File: src/rtl/pc_fetch_ctrl_pkg.sv
// Shared definitions for the fetch-stage PC sequencer: state encodings and
// default reset/exception addresses.
package pc_fetch_ctrl_pkg;

  typedef enum logic [1:0] {
    StRun   = 2'd0,
    StHold  = 2'd1,
    StRedir = 2'd2
  } fetch_state_e;

  localparam logic [31:0] DefResetPc   = 32'h0000_3000;
  localparam logic [31:0] DefExcVector = 32'h0000_4180;
  localparam logic [31:0] DefImBase    = 32'h0000_3000;
  localparam logic [31:0] DefImSize    = 32'h0000_1000;

endpackage

File: src/rtl/pc_fetch_ctrl_if.sv
// Fetch-control bundle: hazard/NPC/CP0 requests in, registered PC and status out.
interface pc_fetch_ctrl_if;

  logic        stall;
  logic [31:0] npc;
  logic        d_is_brjmp;
  logic        exc_req;
  logic        eret_req;
  logic [31:0] epc;
  logic [31:0] pc;
  logic        f_bd;
  logic        f_adel;
  logic [1:0]  state;

  modport master (
    output stall, npc, d_is_brjmp, exc_req, eret_req, epc,
    input  pc, f_bd, f_adel, state
  );

  modport slave (
    input  stall, npc, d_is_brjmp, exc_req, eret_req, epc,
    output pc, f_bd, f_adel, state
  );

endinterface

File: src/rtl/pc_fetch_ctrl_range_chk.sv
// Combinational AdEL detector: flags a fetch address that is misaligned or
// outside the instruction memory window.
module pc_fetch_ctrl_range_chk
  import pc_fetch_ctrl_pkg::*;
#(
  parameter logic [31:0] IM_BASE = DefImBase,
  parameter logic [31:0] IM_SIZE = DefImSize
) (
  input  logic [31:0] pc,
  output logic        f_adel
);

  // 33-bit limit so a window ending at the top of the address space cannot wrap.
  localparam logic [32:0] ImLimit = {1'b0, IM_BASE} + {1'b0, IM_SIZE};

  logic misaligned;
  logic below;
  logic above;

  always_comb begin
    misaligned = |pc[1:0];
    below      = pc < IM_BASE;
    above      = {1'b0, pc} >= ImLimit;
    f_adel     = misaligned | below | above;
  end

endmodule

File: src/rtl/pc_fetch_ctrl.sv
// Fetch-stage PC sequencer: owns PC and the delay-slot flag, selecting between
// NPC, exception vector and ERET return address under hazard stalls.
module pc_fetch_ctrl
  import pc_fetch_ctrl_pkg::*;
#(
  parameter logic [31:0] RESET_PC   = DefResetPc,
  parameter logic [31:0] EXC_VECTOR = DefExcVector,
  parameter logic [31:0] IM_BASE    = DefImBase,
  parameter logic [31:0] IM_SIZE    = DefImSize
) (
  input logic             clk,
  input logic             reset,
  pc_fetch_ctrl_if.slave  bus
);

  fetch_state_e state_q, state_d;
  logic [31:0]  pc_q, pc_d;
  logic         bd_q, bd_d;

  always_ff @(posedge clk) begin
    if (!reset) begin
      state_q <= StRun;
      pc_q    <= RESET_PC;
      bd_q    <= 1'b0;
    end else begin
      state_q <= state_d;
      pc_q    <= pc_d;
      bd_q    <= bd_d;
    end
  end

  always_comb begin
    state_d = state_q;
    pc_d    = pc_q;
    bd_d    = bd_q;
    case (state_q)
      StRun, StHold: begin
        if (bus.exc_req) begin
          pc_d    = EXC_VECTOR;
          bd_d    = 1'b0;
          state_d = StRedir;
        end else if (bus.eret_req) begin
          pc_d    = bus.epc;
          bd_d    = 1'b0;
          state_d = StRedir;
        end else if (bus.stall) begin
          state_d = StHold;
        end else begin
          pc_d    = bus.npc;
          bd_d    = bus.d_is_brjmp;
          state_d = StRun;
        end
      end
      StRedir: begin
        // Pipeline was just flushed, so a stall here refers to stale state.
        if (bus.exc_req) begin
          pc_d    = EXC_VECTOR;
          bd_d    = 1'b0;
        end else if (bus.eret_req) begin
          pc_d    = bus.epc;
          bd_d    = 1'b0;
        end else begin
          pc_d    = bus.npc;
          bd_d    = bus.d_is_brjmp;
          state_d = StRun;
        end
      end
      default: state_d = StRun;
    endcase
  end

  pc_fetch_ctrl_range_chk #(
    .IM_BASE (IM_BASE),
    .IM_SIZE (IM_SIZE)
  ) u_range_chk (
    .pc     (pc_q),
    .f_adel (bus.f_adel)
  );

  assign bus.pc    = pc_q;
  assign bus.f_bd  = bd_q;
  assign bus.state = state_q;

endmodule
File: src/flat_wrapper.sv
// flat-port wrapper written by rule: the top's interface ports become plain ports
module pc_fetch_ctrl_flat import pc_fetch_ctrl_pkg::*;
#(
  parameter logic [31:0] RESET_PC   = DefResetPc,
  parameter logic [31:0] EXC_VECTOR = DefExcVector,
  parameter logic [31:0] IM_BASE    = DefImBase,
  parameter logic [31:0] IM_SIZE    = DefImSize
)
  (clk, reset, bus_stall, bus_npc, bus_d_is_brjmp, bus_exc_req, bus_eret_req, bus_epc, bus_pc, bus_f_bd, bus_f_adel, bus_state);
  pc_fetch_ctrl_if bus_i ();
  input logic clk;
  input logic reset;
  input wire logic [$bits(bus_i.stall)-1:0] bus_stall;
  input wire logic [$bits(bus_i.npc)-1:0] bus_npc;
  input wire logic [$bits(bus_i.d_is_brjmp)-1:0] bus_d_is_brjmp;
  input wire logic [$bits(bus_i.exc_req)-1:0] bus_exc_req;
  input wire logic [$bits(bus_i.eret_req)-1:0] bus_eret_req;
  input wire logic [$bits(bus_i.epc)-1:0] bus_epc;
  output wire logic [$bits(bus_i.pc)-1:0] bus_pc;
  output wire logic [$bits(bus_i.f_bd)-1:0] bus_f_bd;
  output wire logic [$bits(bus_i.f_adel)-1:0] bus_f_adel;
  output wire logic [$bits(bus_i.state)-1:0] bus_state;
  assign bus_i.stall = bus_stall;
  assign bus_i.npc = bus_npc;
  assign bus_i.d_is_brjmp = bus_d_is_brjmp;
  assign bus_i.exc_req = bus_exc_req;
  assign bus_i.eret_req = bus_eret_req;
  assign bus_i.epc = bus_epc;
  assign bus_pc = bus_i.pc;
  assign bus_f_bd = bus_i.f_bd;
  assign bus_f_adel = bus_i.f_adel;
  assign bus_state = bus_i.state;
  pc_fetch_ctrl #(.RESET_PC(RESET_PC), .EXC_VECTOR(EXC_VECTOR), .IM_BASE(IM_BASE), .IM_SIZE(IM_SIZE)) u_core (.clk(clk), .reset(reset), .bus(bus_i));
endmodule
File: config.mk
export PLATFORM = asap7
export DESIGN_NAME = pc_fetch_ctrl_flat
export DESIGN_NICKNAME = d
export VERILOG_FILES = /design/src/rtl/pc_fetch_ctrl_pkg.sv /design/src/rtl/pc_fetch_ctrl_if.sv /design/src/rtl/pc_fetch_ctrl_range_chk.sv /design/src/rtl/pc_fetch_ctrl.sv /design/src/flat_wrapper.sv
export SDC_FILE = /design/constraint.sdc
export NUM_CORES = 1
export LEC_CHECK = 0
export CAP_MARGIN = 20
export CORE_AREA = 1 1 8.9 12.9
export CORNER = BC
export CTS_CLUSTER_SIZE = 25
export DETAILED_ROUTE_END_ITERATION = 8
export DIE_AREA = 0 0 9.9 13.9
export DONT_BUFFER_PORTS = 1
export PLACE_DENSITY = 0.54
export SETUP_SLACK_MARGIN = 20.0
export SLEW_MARGIN = 20
export SYNTH_ARGS = -nofsm -noshare
export SYNTH_HDL_FRONTEND = slang
export SYNTH_SLANG_ARGS = --single-unit
File: constraint.sdc
# times in ps, capacitances in fF
create_clock -name clk -period 315 [get_ports clk]
set_input_delay 31.5 -clock clk [delete_from_list [all_inputs] [get_ports clk]]
set_output_delay 31.5 -clock clk [all_outputs]
set_load 2 [all_outputs]
==> qor.log, run 1 <==
INFO  yosys          synthCells=240
INFO  critical_path  timing.critical_path.to_type=flop
INFO  sta            finalCriticalPeriod=199ps
INFO  job            max_cap_violations=0
INFO  cts            htree_levels=2
INFO  global_routing grt_pass1_vias=2,102
INFO  sta            setup_total_negative_slack=0ps
INFO  drt            drt-wirelength-per-cell=2.19µm
INFO  yosys          yosysTopAreaCell=DFFHQNx1_ASAP7_75t_R
INFO  cts            cts.clk_slew.worst_paths=16ps
INFO  layout         layout_cell_share_with_drive_strength_beyond_1=33.2%
INFO  sta            timing.fmax=5.03GHz
INFO  drt            routed-wl-m4=72µm
INFO  drt            viasPerCell=6.25
INFO  layout         layout.cells.most_common=AO21x1_ASAP7_75t_R
INFO  critical_path  timing.setup.critical_path_class=reg -> reg
INFO  layout         relative_area_change_from_synthesis_to_final_layout=7.88%
INFO  cts            numClockSinks=35
INFO  layout         layout.cells.most_common_list=AO21x1_ASAP7_75t_R (65), INVx1_ASAP7_75t_R (39), DFFHQNx1_ASAP7_75t_R (35)
INFO  cts            clockRootBuffer=BUFx4_ASAP7_75t_R
INFO  critical_path  worst-endpoint-required=355ps
INFO  yosys          synth_area=27.6µm²
INFO  sta            worst_slew_margin_rel=50.9%
INFO  yosys          post_synth_main_area_contributors=DFFHQNx1_ASAP7_75t_R (37%), AO21x1_ASAP7_75t_R (21%), OA211x2_ASAP7_75t_R (13%), AND2x2_ASAP7_75t_R (10%), INVx1_ASAP7_75t_R (6.2%)
INFO  worst_hold_path whs_path_depth=2
INFO  sta            rsz_0062_raised_after_global_routing=no
INFO  sta            worstMarginPinSlew=157ps
INFO  cts            tritoncts.num_buffers=5
INFO  layout         fin_nets=304
INFO  floorplan      dieArea=138µm²
INFO  layout         finalCoreUtilization=32.7%
INFO  pwr            ir_drop=0.00227V
INFO  worst_hold_path min_path_type=in -> reg
INFO  sta            slew_violations=0
INFO  cts            cts_max_path_buffers=2
INFO  floorplan      fp.coreArea=90.9µm²
INFO  floorplan      die_width=9.90µm
INFO  place          place.detailed.hpwl=555µm
INFO  run_status     outcome=finished clean
INFO  yosys          postSynthNetCount=310
INFO  place          io_buffers=0
INFO  floorplan      initial_utilization=30.3%
INFO  global_routing global_route_usage_over_all_layers=6.24%
INFO  sta            setup_violations=0
INFO  global_routing grt_start_max_net_pins=35
INFO  cts            worstSkewPairLatency=41ps
INFO  sta            skew=1.82ps
INFO  critical_path  crit_path_launch_type=flop
INFO  global_routing grt_first_pass_wirelength=1050µm
INFO  layout         num_antenna_cells=0
INFO  pwr            leakagePower=0.0180µW
INFO  drt            postRouteAntennaNets=0
INFO  drt            wirelength_m2=226µm
INFO  critical_path  timing.critical_path.fanout_max=22
INFO  floorplan      std_cell_rows=43
INFO  drt            drt_drc_violations_left=0
INFO  sta            hold_viol=0
INFO  yosys          synthDominantCellAreaShare=37.0%
INFO  yosys          synth.yosys.seq_area_share=37.0%
INFO  drt            wl_m3=323µm
INFO  drt            drt-total-wl=704µm
INFO  yosys          yosys.cell_types.count=16
INFO  cts            cts_tree=done
INFO  cts            cts_post_setup_buffers_inserted=0
INFO  drt            dr.first_iter.drc_count=47
INFO  floorplan      dieHeight=13.9µm
INFO  drt            routed-via-count=2,005
INFO  yosys          ys_warn_count=1
INFO  global_routing gr-total-overflow=0
INFO  yosys          synth_seq_cells=35
INFO  floorplan      ioPinCount=106
INFO  sta            fin_crit_sh=63.1%
INFO  drt            drt_pass1_iterations=2
INFO  yosys          post_synth.cell_area_avg=0.115µm²
INFO  critical_path  reg2regPathDepth=5
INFO  pwr            power-per-cell-area=12,600nW/µm²
INFO  place          gp_congestion=0.511
INFO  critical_path  worst_ep_arrival_time=239ps
==> flip-flops by register name, indices dropped and copies added, names as in the netlist <==
| signal | flops |
|---|---|
| u_core.bus.state | 2 |
| u_core.bus.pc | 32 |
| u_core.bus.f_bd | 1 |
==> cells by family after synthesis <==
family / share of synthesized area, %
AO/OA/AOI/OAI: 33.7
buffers and inverters: 12.3
flip-flops: 37.0
AND/OR/NAND/NOR: 17.0
==> path summary, 6_finish.rpt <==
| path | slack, ps | start | end |
|---|---|---|---|
| setup / recovery | 116 | u_core.bus.state[1] | u_core.bus.pc[27] |
| hold / removal | 3 | bus_eret_req | u_core.bus.state[1] |
| setup reg to reg | 116 | u_core.bus.state[1] | u_core.bus.pc[27] |
| hold reg to reg | 49 | u_core.bus.pc[13] | u_core.bus.pc[13] |
==> cells in the mapped netlist <==
master	instances
INVx1_ASAP7_75t_R	39
NOR2x1_ASAP7_75t_R	1
OA211x2_ASAP7_75t_R	30
NOR3x1_ASAP7_75t_R	1
OR3x1_ASAP7_75t_R	3
AND4x1_ASAP7_75t_R	3
AND5x1_ASAP7_75t_R	2
BUFx2_ASAP7_75t_R	15
DFFHQNx1_ASAP7_75t_R	35
AO21x1_ASAP7_75t_R	65
NOR2x2_ASAP7_75t_R	1
NAND2x1_ASAP7_75t_R	2
BUFx6f_ASAP7_75t_R	4
AOI21x1_ASAP7_75t_R	1
AND2x2_ASAP7_75t_R	33
AND3x1_ASAP7_75t_R	5
==> critical path: stages, from the launching register on <==
cell and delay, ps:
DFFHQNx1_ASAP7_75t_R 44, NOR2x1_ASAP7_75t_R 18, AO21x1_ASAP7_75t_R 43, BUFx3_ASAP7_75t_R 38, AO21x1_ASAP7_75t_R 21, OA211x2_ASAP7_75t_R 25
==> routing by layer <==
| metal | vias up | part of all wire [%] | global-route usage, % |
|---|---|---|---|
| M1 | 796 | - | - |
| M6 | 0 | 0 | 0 |
| M3 | 140 | 46 | 12.4 |
| M5 | 0 | 12 | 4.47 |
| M7 | - | 0 | 0 |
| M2 | 995 | 32 | 10.4 |
| M4 | 74 | 10 | 3.63 |
==> report_power, final <==
group | switching, µW | internal (µW) | total (µW)
logic | 35.6 | 41.7 | 77.2
clock network | 56.7 | 57.3 | 114
registers | 5.32 | 180 | 185
==> layout make-up <==
class	instances	area [µm²]
fill	476	61.1
multi-input combinational	147	14.0
sequential	35	10.2
tap	86	2.51
inverter	39	1.71
clock buffer	8	0.816
timing repair buffer	6	0.525
==> what timing repair did <==
item	CTS	global route
endpoints found under the hold margin	3	0
endpoints found under the setup margin	0	0
hold buffers	4	0
resized for setup	0	0
==> stage by stage <==
stage	total power (µW)	setup slack [ps]	cells	hold WS (ps)	area, µm²
3_5_place_dp	268	114	309	35.3	28.6
3_3_place_gp	267	115	308	35.1	28.5
6_report	376	116	321	2.65	29.8
2_1_floorplan	267	158	240	36.9	27.6
4_1_cts	380	117	321	1.41	29.8
5_1_grt	388	108	321	1.59	29.8
Note: power is estimated with default switching activity, not from simulation.
==> inputs of run 2 (changes only) <==
- clock period: 315 -> 204 ps (I/O delays scaled with it)
==> qor.log, run 2 (synthesis gave the netlist of run 1 again) <==
INFO  pwr            power-per-cell-area=19,400nW/µm² [was 12,600 nW/µm²]
INFO  drt            drt_pass1_iterations=3 [was 2]
INFO  floorplan      dieArea=138µm² [unchanged]
INFO  critical_path  crit_path_launch_type=flop [unchanged]
INFO  sta            rsz_0062_raised_after_global_routing=yes [was no]
INFO  cts            tritoncts.num_buffers=5 [unchanged]
INFO  pwr            leakagePower=0.0184µW [was 0.0180 µW]
INFO  critical_path  reg2regPathDepth=5 [unchanged]
INFO  floorplan      dieHeight=13.9µm [unchanged]
INFO  layout         final_design_area_no_fill=30.3µm² [was 29.8 µm²]
INFO  global_routing grt_start_max_net_pins=36 [was 35]
INFO  critical_path  critPathLaunch=u_core.bus.pc[23] [was u_core.bus.state[1]]
INFO  place          dp_slack=38.7ps [was 114 ps]
INFO  place          post_dp_cell_area=28.9µm² [was 28.6 µm²]
INFO  critical_path  critical_path.slowest_cell=DFFHQNx1_ASAP7_75t_R [unchanged]
INFO  pwr            ir_drop=0.00479V [was 0.00227 V]
INFO  critical_path  worst_ep_arrival_time=160ps [was 239 ps]
INFO  sta            finalCriticalPeriod=180ps
INFO  place          io_buffers=0 [unchanged]
INFO  layout         layout.cells.most_common_list=AO21x1_ASAP7_75t_R (65), INVx1_ASAP7_75t_R (38), DFFHQNx1_ASAP7_75t_R (35) [was AO21x1_ASAP7_75t_R (65), INVx1_ASAP7_75t_R (39), DFFHQNx1_ASAP7_75t_R (35)]
INFO  place          place.detailed.hpwl=540µm [was 555 µm]
INFO  cts            cts_max_path_buffers=2 [unchanged]
INFO  global_routing grt_pass1_vias=2,065 [was 2,102]
INFO  sta            fin_crit_sh=88.3%
INFO  job            max_cap_violations=0 [unchanged]
INFO  critical_path  timing.critical_path.buf_inv=1 [unchanged]
INFO  sta            worstMarginPinSlew=79.1ps [was 157 ps]
INFO  layout         layout_cell_share_with_drive_strength_beyond_1=35.3% [was 33.2%]
INFO  drt            drt-wirelength-per-cell=2.14µm [was 2.19 µm]
INFO  layout         relative_area_change_from_synthesis_to_final_layout=9.73% [was 7.88%]
INFO  cts            numClockSinks=35 [unchanged]
INFO  place          gp_congestion=0.513 [was 0.511]
INFO  sta            worst_slew_margin_rel=75.3% [was 50.9%]
INFO  critical_path  timing.setup.critical_path_class=reg -> out [was reg -> reg]
INFO  layout         largest_register_ffs=32 [unchanged]
INFO  floorplan      die_width=9.90µm [unchanged]
INFO  layout         fin_nets=310 [was 304]
INFO  critical_path  worstSetupEndpoint=bus_f_adel [was u_core.bus.pc[27]]
INFO  cts            cts_tree=done [unchanged]
INFO  sta            slew_violations=0 [unchanged]
INFO  pwr            fin_total_pwr=586µW [was 376 µW]
INFO  global_routing gr-total-overflow=0 [unchanged]
INFO  floorplan      std_cell_rows=43 [unchanged]
INFO  sta            timing.fmax=5.55GHz
INFO  sta            setup_total_negative_slack=0ps [unchanged]
INFO  critical_path  cp_cell_sequence=AND4x1 > AND5x1 > AND3x1 > INVx2 [was NOR2x1 > AO21x1 > BUFx3 > AO21x1 > OA211x2]
INFO  drt            drt_drc_violations_left=0 [unchanged]
INFO  drt            routed-via-count=2,072 [was 2,005]
INFO  global_routing grt_first_pass_wirelength=1030µm [was 1050 µm]
INFO  drt            viasPerCell=6.34 [was 6.25]
INFO  floorplan      ioPinCount=106 [unchanged]
INFO  critical_path  worst_r2r_endpoint=u_core.bus.pc[14] [was u_core.bus.pc[27]]
INFO  critical_path  max_stage_delay=41ps [was 44 ps]
INFO  cts            cts.clk_slew.worst_paths=16ps [about the same]
INFO  drt            postRouteAntennaNets=0 [unchanged]
INFO  sta            hold_viol=0 [unchanged]
INFO  layout         layout.cells.most_common=AO21x1_ASAP7_75t_R [unchanged]
INFO  critical_path  worst-endpoint-required=184ps [was 355 ps]
INFO  run_status     outcome=finished clean [unchanged]
INFO  drt            dr.first_iter.drc_count=28 [was 47]
INFO  floorplan      initial_utilization=30.3% [unchanged]
INFO  sta            fin_ws=23.9ps [was 116 ps]
INFO  critical_path  critical_path.top_delay_family=simple AND/OR/NAND/NOR gates [was compound AO/OA/AOI/OAI gates]
INFO  sta            skew=1.69ps [was 1.82 ps]
INFO  sta            setup_violations=0 [unchanged]
INFO  critical_path  reg2reg_setup_slack=41ps [was 116 ps]
INFO  cts            worstSkewPairLatency=41ps [about the same]
INFO  critical_path  timing.critical_path.fanout_max=2 [was 22]
INFO  global_routing global_route_usage_over_all_layers=6.15% [was 6.24%]
INFO  layout         finalCoreUtilization=33.3% [was 32.7%]
INFO  floorplan      fp.coreArea=90.9µm² [unchanged]
INFO  critical_path  cp_num_cells=4 [was 5]
INFO  worst_hold_path min_path_type=in -> reg [unchanged]
INFO  worst_hold_path hold_start=bus_exc_req [was bus_eret_req]
INFO  layout         num_antenna_cells=0 [unchanged]
INFO  cts            clockRootBuffer=BUFx4_ASAP7_75t_R [unchanged]
INFO  drt            drt-total-wl=701µm [was 704 µm]
INFO  critical_path  crit-reg2reg-launch=u_core.bus.state[1] [unchanged]
INFO  critical_path  timing.critical_path.to_type=primary output [was flop]
INFO  cts            htree_levels=2 [unchanged]
run 2: cell count changes in the layout (fill, tap and decap cells not counted):
cell | before | now
BUFx2_ASAP7_75t_R | 5 | 7
INVx2_ASAP7_75t_R | 0 | 1
BUFx3_ASAP7_75t_R | 1 | 5
INVx1_ASAP7_75t_R | 39 | 38
run 2: cell type report:
class                           instances  area, µm²
Timing Repair Buffer                   12       1.02
Tap cell                               86       2.51
Clock buffer                            8      0.816
Inverter                               39       1.72
Sequential cell                        35       10.2
Multi-Input combinational cell        147       14.0
Fill cell                             495       60.6
run 2: repair_timing:
action                     in CTS  in global routing
setup endpoints to repair       1                  1
pin swaps                       5                  2
gates resized for setup         0                  1
hold endpoints to repair       35                  0
setup buffers                   1                  0
hold buffers                    6                  0
run 2: stage by stage:
step                std cells  hold WS, ps
finish                    327         3.02
global route              327         1.15
CTS                       327         1.30
detailed placement        312         23.4
global placement          312         23.2
floorplan                 240         25.8
run 2: worst min path at each step:
stage	to	slack [ps]	cells after the start
5_1_grt	u_core.bus.pc[8]	1	2
4_1_cts	u_core.bus.state[0]	1	3
3_3_place_gp	u_core.bus.state[0]	23	1
2_1_floorplan	u_core.bus.state[1]	26	2
3_5_place_dp	u_core.bus.state[0]	23	1
6_report	u_core.bus.pc[14]	3	2
run 2: per-layer routing:
| metal | track usage [%] | vias up | wire length [µm] |
|---|---|---|---|
| M1 | - | 808 | - |
| M2 | 10.5 | 1036 | 230 |
| M3 | 11.8 | 156 | 312 |
| M4 | 3.66 | 72 | 72 |
| M5 | 4.50 | 0 | 86 |
| M6 | 0 | 0 | 0 |
| M7 | 0 | - | 0 |
run 2: worst register-to-register path: cells and delay by family (launching register included):
family,cells,stage delay [ps]
buf+inv,1,20
simple gates,2,52
flops,1,45
compound gates,2,46
run 2: power breakdown:
| group | switching, µW | internal [µW] | total, µW |
|---|---|---|---|
| clock | 87.9 | 88.5 | 176 |
| sequential | 8.34 | 278 | 286 |
| combinational | 57.8 | 66.0 | 124 |
| total | 154 | 432 | 586 |
==> inputs of run 3 (changes only) <==
--- a/config.mk
+++ b/config.mk
@@ -9,4 +9,5 @@
 export CORE_AREA = 1 1 8.9 12.9
 export CORNER = BC
+export CTS_BUF_LIST = BUFx16f_ASAP7_75t_R
 export CTS_CLUSTER_SIZE = 25
 export DETAILED_ROUTE_END_ITERATION = 8
==> constraint.sdc (replaced) <==
# times in ps, capacitances in fF
create_clock -name clk -period 204 [get_ports clk]
set_input_delay 20.4 -clock clk [delete_from_list [all_inputs] [get_ports clk]]
set_output_delay 20.4 -clock clk [all_outputs]
set_load 10 [all_outputs]
==> qor.log, run 3 (synthesis gave the netlist of run 1 again) <==
INFO  floorplan      initial_utilization=30.3% [unchanged]
INFO  critical_path  timing.critical_path.to_type=primary output [unchanged]
INFO  layout         fin_nets=310 [unchanged]
INFO  sta            worstMarginPinSlew=73.0ps [was 79.1 ps]
INFO  sta            timing.fmax=5.66GHz [was 5.55 GHz]
INFO  drt            wl_m3=316µm [was 312 µm]
INFO  place          placed_cells_incl_taps=314 [was 312]
INFO  drt            drt-total-wl=698µm [was 701 µm]
INFO  critical_path  crit-reg2reg-launch=u_core.bus.state[1] [unchanged]
INFO  critical_path  timing.critical_path.fanout_max=2 [unchanged]
INFO  critical_path  reg2regPathDepth=5 [unchanged]
INFO  worst_hold_path whs_path_depth=2 [unchanged]
INFO  drt            postRouteAntennaNets=0 [unchanged]
INFO  pwr            switching_power=225µW [was 154 µW]
INFO  pwr            power-per-cell-area=25,600nW/µm² [was 19,400 nW/µm²]
INFO  global_routing global_route_usage_over_all_layers=6.26% [was 6.15%]
INFO  sta            setup_total_negative_slack=0ps [unchanged]
INFO  place          io_buffers=0 [unchanged]
INFO  run_status     outcome=finished clean [unchanged]
INFO  worst_hold_path min_path_type=in -> reg [unchanged]
INFO  drt            drt_drc_violations_left=0 [unchanged]
INFO  floorplan      ioPinCount=106 [unchanged]
INFO  critical_path  worst-endpoint-required=184ps [about the same]
INFO  job            max_cap_violations=0 [unchanged]
INFO  layout         relative_area_change_from_synthesis_to_final_layout=13.3% [was 9.73%]
INFO  place          gp_congestion=0.517 [was 0.513]
INFO  sta            skew=1.57ps [was 1.69 ps]
INFO  drt            wirelength_m2=230µm [unchanged]
INFO  critical_path  worst_r2r_endpoint=u_core.bus.pc[14] [unchanged]
INFO  global_routing grt_pass1_vias=2,149 [was 2,065]
INFO  global_routing gr-total-overflow=0 [unchanged]
INFO  drt            dr.first_iter.drc_count=23 [was 28]
INFO  sta            rsz_0062_raised_after_global_routing=no [was yes]
INFO  pwr            leakagePower=0.0196µW [was 0.0184 µW]
INFO  layout         post_layout_nonfiller_instances=327 [unchanged]
INFO  sta            worst_slew_margin_rel=77.2% [was 75.3%]
INFO  layout         layout.cells.most_common_list=AO21x1_ASAP7_75t_R (65), INVx1_ASAP7_75t_R (39), DFFHQNx1_ASAP7_75t_R (35) [was AO21x1_ASAP7_75t_R (65), INVx1_ASAP7_75t_R (38), DFFHQNx1_ASAP7_75t_R (35)]
INFO  place          post_dp_cell_area=29.1µm² [was 28.9 µm²]
INFO  drt            routed-via-count=2,057 [was 2,072]
INFO  drt            viasPerCell=6.29 [was 6.34]
INFO  floorplan      dieHeight=13.9µm [unchanged]
INFO  layout         largest_register_ffs=32 [unchanged]
INFO  critical_path  reg2reg_setup_slack=36ps [was 41 ps]
INFO  worst_hold_path hold_start=bus_eret_req [was bus_exc_req]
INFO  pwr            combPwrFrac=21.4% [was 21.1%]
INFO  sta            fin_crit_sh=86.6% [was 88.3%]
INFO  drt            drt-wirelength-per-cell=2.13µm [was 2.14 µm]
INFO  critical_path  crit_path_launch_type=flop [unchanged]
INFO  worst_hold_path worst_hold_path.endpoint=u_core.bus.state[1] [was u_core.bus.pc[14]]
INFO  floorplan      fp.coreArea=90.9µm² [unchanged]
INFO  place          place.detailed.hpwl=539µm [was 540 µm]
INFO  pwr            clockPowerShare=42.5% [was 30.1%]
INFO  cts            numClockSinks=35 [unchanged]
INFO  sta            finalCriticalPeriod=177ps [was 180 ps]
INFO  sta            slew_violations=0 [unchanged]
INFO  place          dp_slack=39.8ps [was 38.7 ps]
INFO  pwr            p_int=575µW [was 432 µW]
INFO  pwr            power.share.switching=28.2% [was 26.3%]
INFO  global_routing grt_start_max_net_pins=36 [unchanged]
INFO  cts            cts.clk_slew.worst_paths=8ps [was 16 ps]
INFO  sta            setup_violations=0 [unchanged]
INFO  sta            hold_viol=0 [unchanged]
INFO  sta            fin_ws=27.3ps [was 23.9 ps]
INFO  pwr            ir_drop=0.00561V [was 0.00479 V]
INFO  layout         num_antenna_cells=0 [unchanged]
INFO  sta            final.hold.worst_slack=2.69ps [was 3.02 ps]
INFO  global_routing grt_first_pass_wirelength=1050µm [was 1030 µm]
INFO  cts            worstSkewPairLatency=31ps [was 41 ps]
INFO  cts            htree_levels=2 [unchanged]
INFO  cts            cts_max_path_buffers=2 [unchanged]
INFO  layout         final_design_area_no_fill=31.3µm² [was 30.3 µm²]
INFO  floorplan      die_width=9.90µm [unchanged]
INFO  floorplan      std_cell_rows=43 [unchanged]
INFO  critical_path  worst_ep_arrival_time=156ps [was 160 ps]
INFO  cts            tritoncts.num_buffers=5 [unchanged]
INFO  layout         layout_cell_share_with_drive_strength_beyond_1=34.9% [was 35.3%]
INFO  floorplan      dieArea=138µm² [unchanged]
INFO  critical_path  timing.setup.critical_path_class=reg -> out [unchanged]
INFO  drt            drt_pass1_iterations=4 [was 3]
INFO  cts            cts_tree=done [unchanged]
INFO  pwr            p_seq_share=36.2% [was 48.8%]
INFO  cts            clockRootBuffer=BUFx16f_ASAP7_75t_R [was BUFx4_ASAP7_75t_R]
INFO  drt            routed-wl-m4=66µm [was 72 µm]
INFO  layout         layout.cells.most_common=AO21x1_ASAP7_75t_R [unchanged]
run 3: cell count changes in the layout (fill, tap and decap cells not counted):
| cell | delta |
|---|---|
| BUFx4_ASAP7_75t_R | -5 |
| INVx3_ASAP7_75t_R | +1 |
| BUFx4f_ASAP7_75t_R | -2 |
| BUFx16f_ASAP7_75t_R | +5 |
| INVx1_ASAP7_75t_R | +1 |
| BUFx3_ASAP7_75t_R | +2 |
| INVx2_ASAP7_75t_R | +1 |
| BUFx2_ASAP7_75t_R | -3 |
run 3: per-stage QoR:
step | total power, µW | util, %
5_1_grt | 821 | 34.4
3_5_place_dp | 465 | 32.0
6_report | 800 | 34.4
2_1_floorplan | 461 | -
4_1_cts | 806 | 34.3
3_3_place_gp | 465 | 32.0
run 3: final cells by class:
cell class | instances | area (µm²)
clock buffers | 5 | 1.60
clock inverters | 3 | 0.160
fillers | 478 | 59.6
inverters | 39 | 1.74
multi-input cells | 147 | 14.0
flip-flops and latches | 35 | 10.2
well taps | 86 | 2.51
repair buffers | 12 | 1.05
run 3: worst max path at each step:
| stage | startpoint | endpoint | slack [ps] | depth (start not counted) |
|---|---|---|---|---|
| floorplan | u_core.bus.pc[12] | bus_f_adel | 31 | 4 |
| CTS | u_core.bus.pc[0] | bus_f_adel | 21 | 4 |
| global route | u_core.bus.pc[0] | bus_f_adel | 22 | 4 |
| detailed placement | u_core.bus.state[1] | u_core.bus.pc[14] | 40 | 5 |
| global placement | u_core.bus.state[1] | u_core.bus.pc[14] | 41 | 5 |
| finish | u_core.bus.pc[0] | bus_f_adel | 27 | 4 |
run 3: timing repair:
item | in CTS | in global routing
setup buffers | 0 | 1
hold buffers | 4 | 0
pin swaps | 0 | 4
setup endpoints to repair | 1 | 1
hold endpoints to repair | 3 | 0
gates resized for setup | 1 | 1
run 3: metal layers:
metal  share of wire, %  vias to the layer above  track usage [%]
M7                    0                        -                0
M6                    0                        0                0
M5                   12                        0             4.77
M4                  9.5                       74             3.54
M3                   45                      134             12.2
M2                   33                     1041             10.5
M1                    -                      808                -
run 3: worst max-delay path, cell delays in order, from the launching register on:
cell                  delay [ps]
DFFHQNx1_ASAP7_75t_R          38
AND4x1_ASAP7_75t_R            23
AND5x1_ASAP7_75t_R            26
AND3x1_ASAP7_75t_R            22
INVx3_ASAP7_75t_R             14
run 3: power by group through the flow:
stage / clock network, µW / registers, µW / logic (µW)
CTS: 344 / 290 / 172
detailed placement: 0 / 295 / 170
finish: 340 / 289 / 171
floorplan: 0 / 294 / 168
global route: 353 / 290 / 178
global placement: 0 / 295 / 170
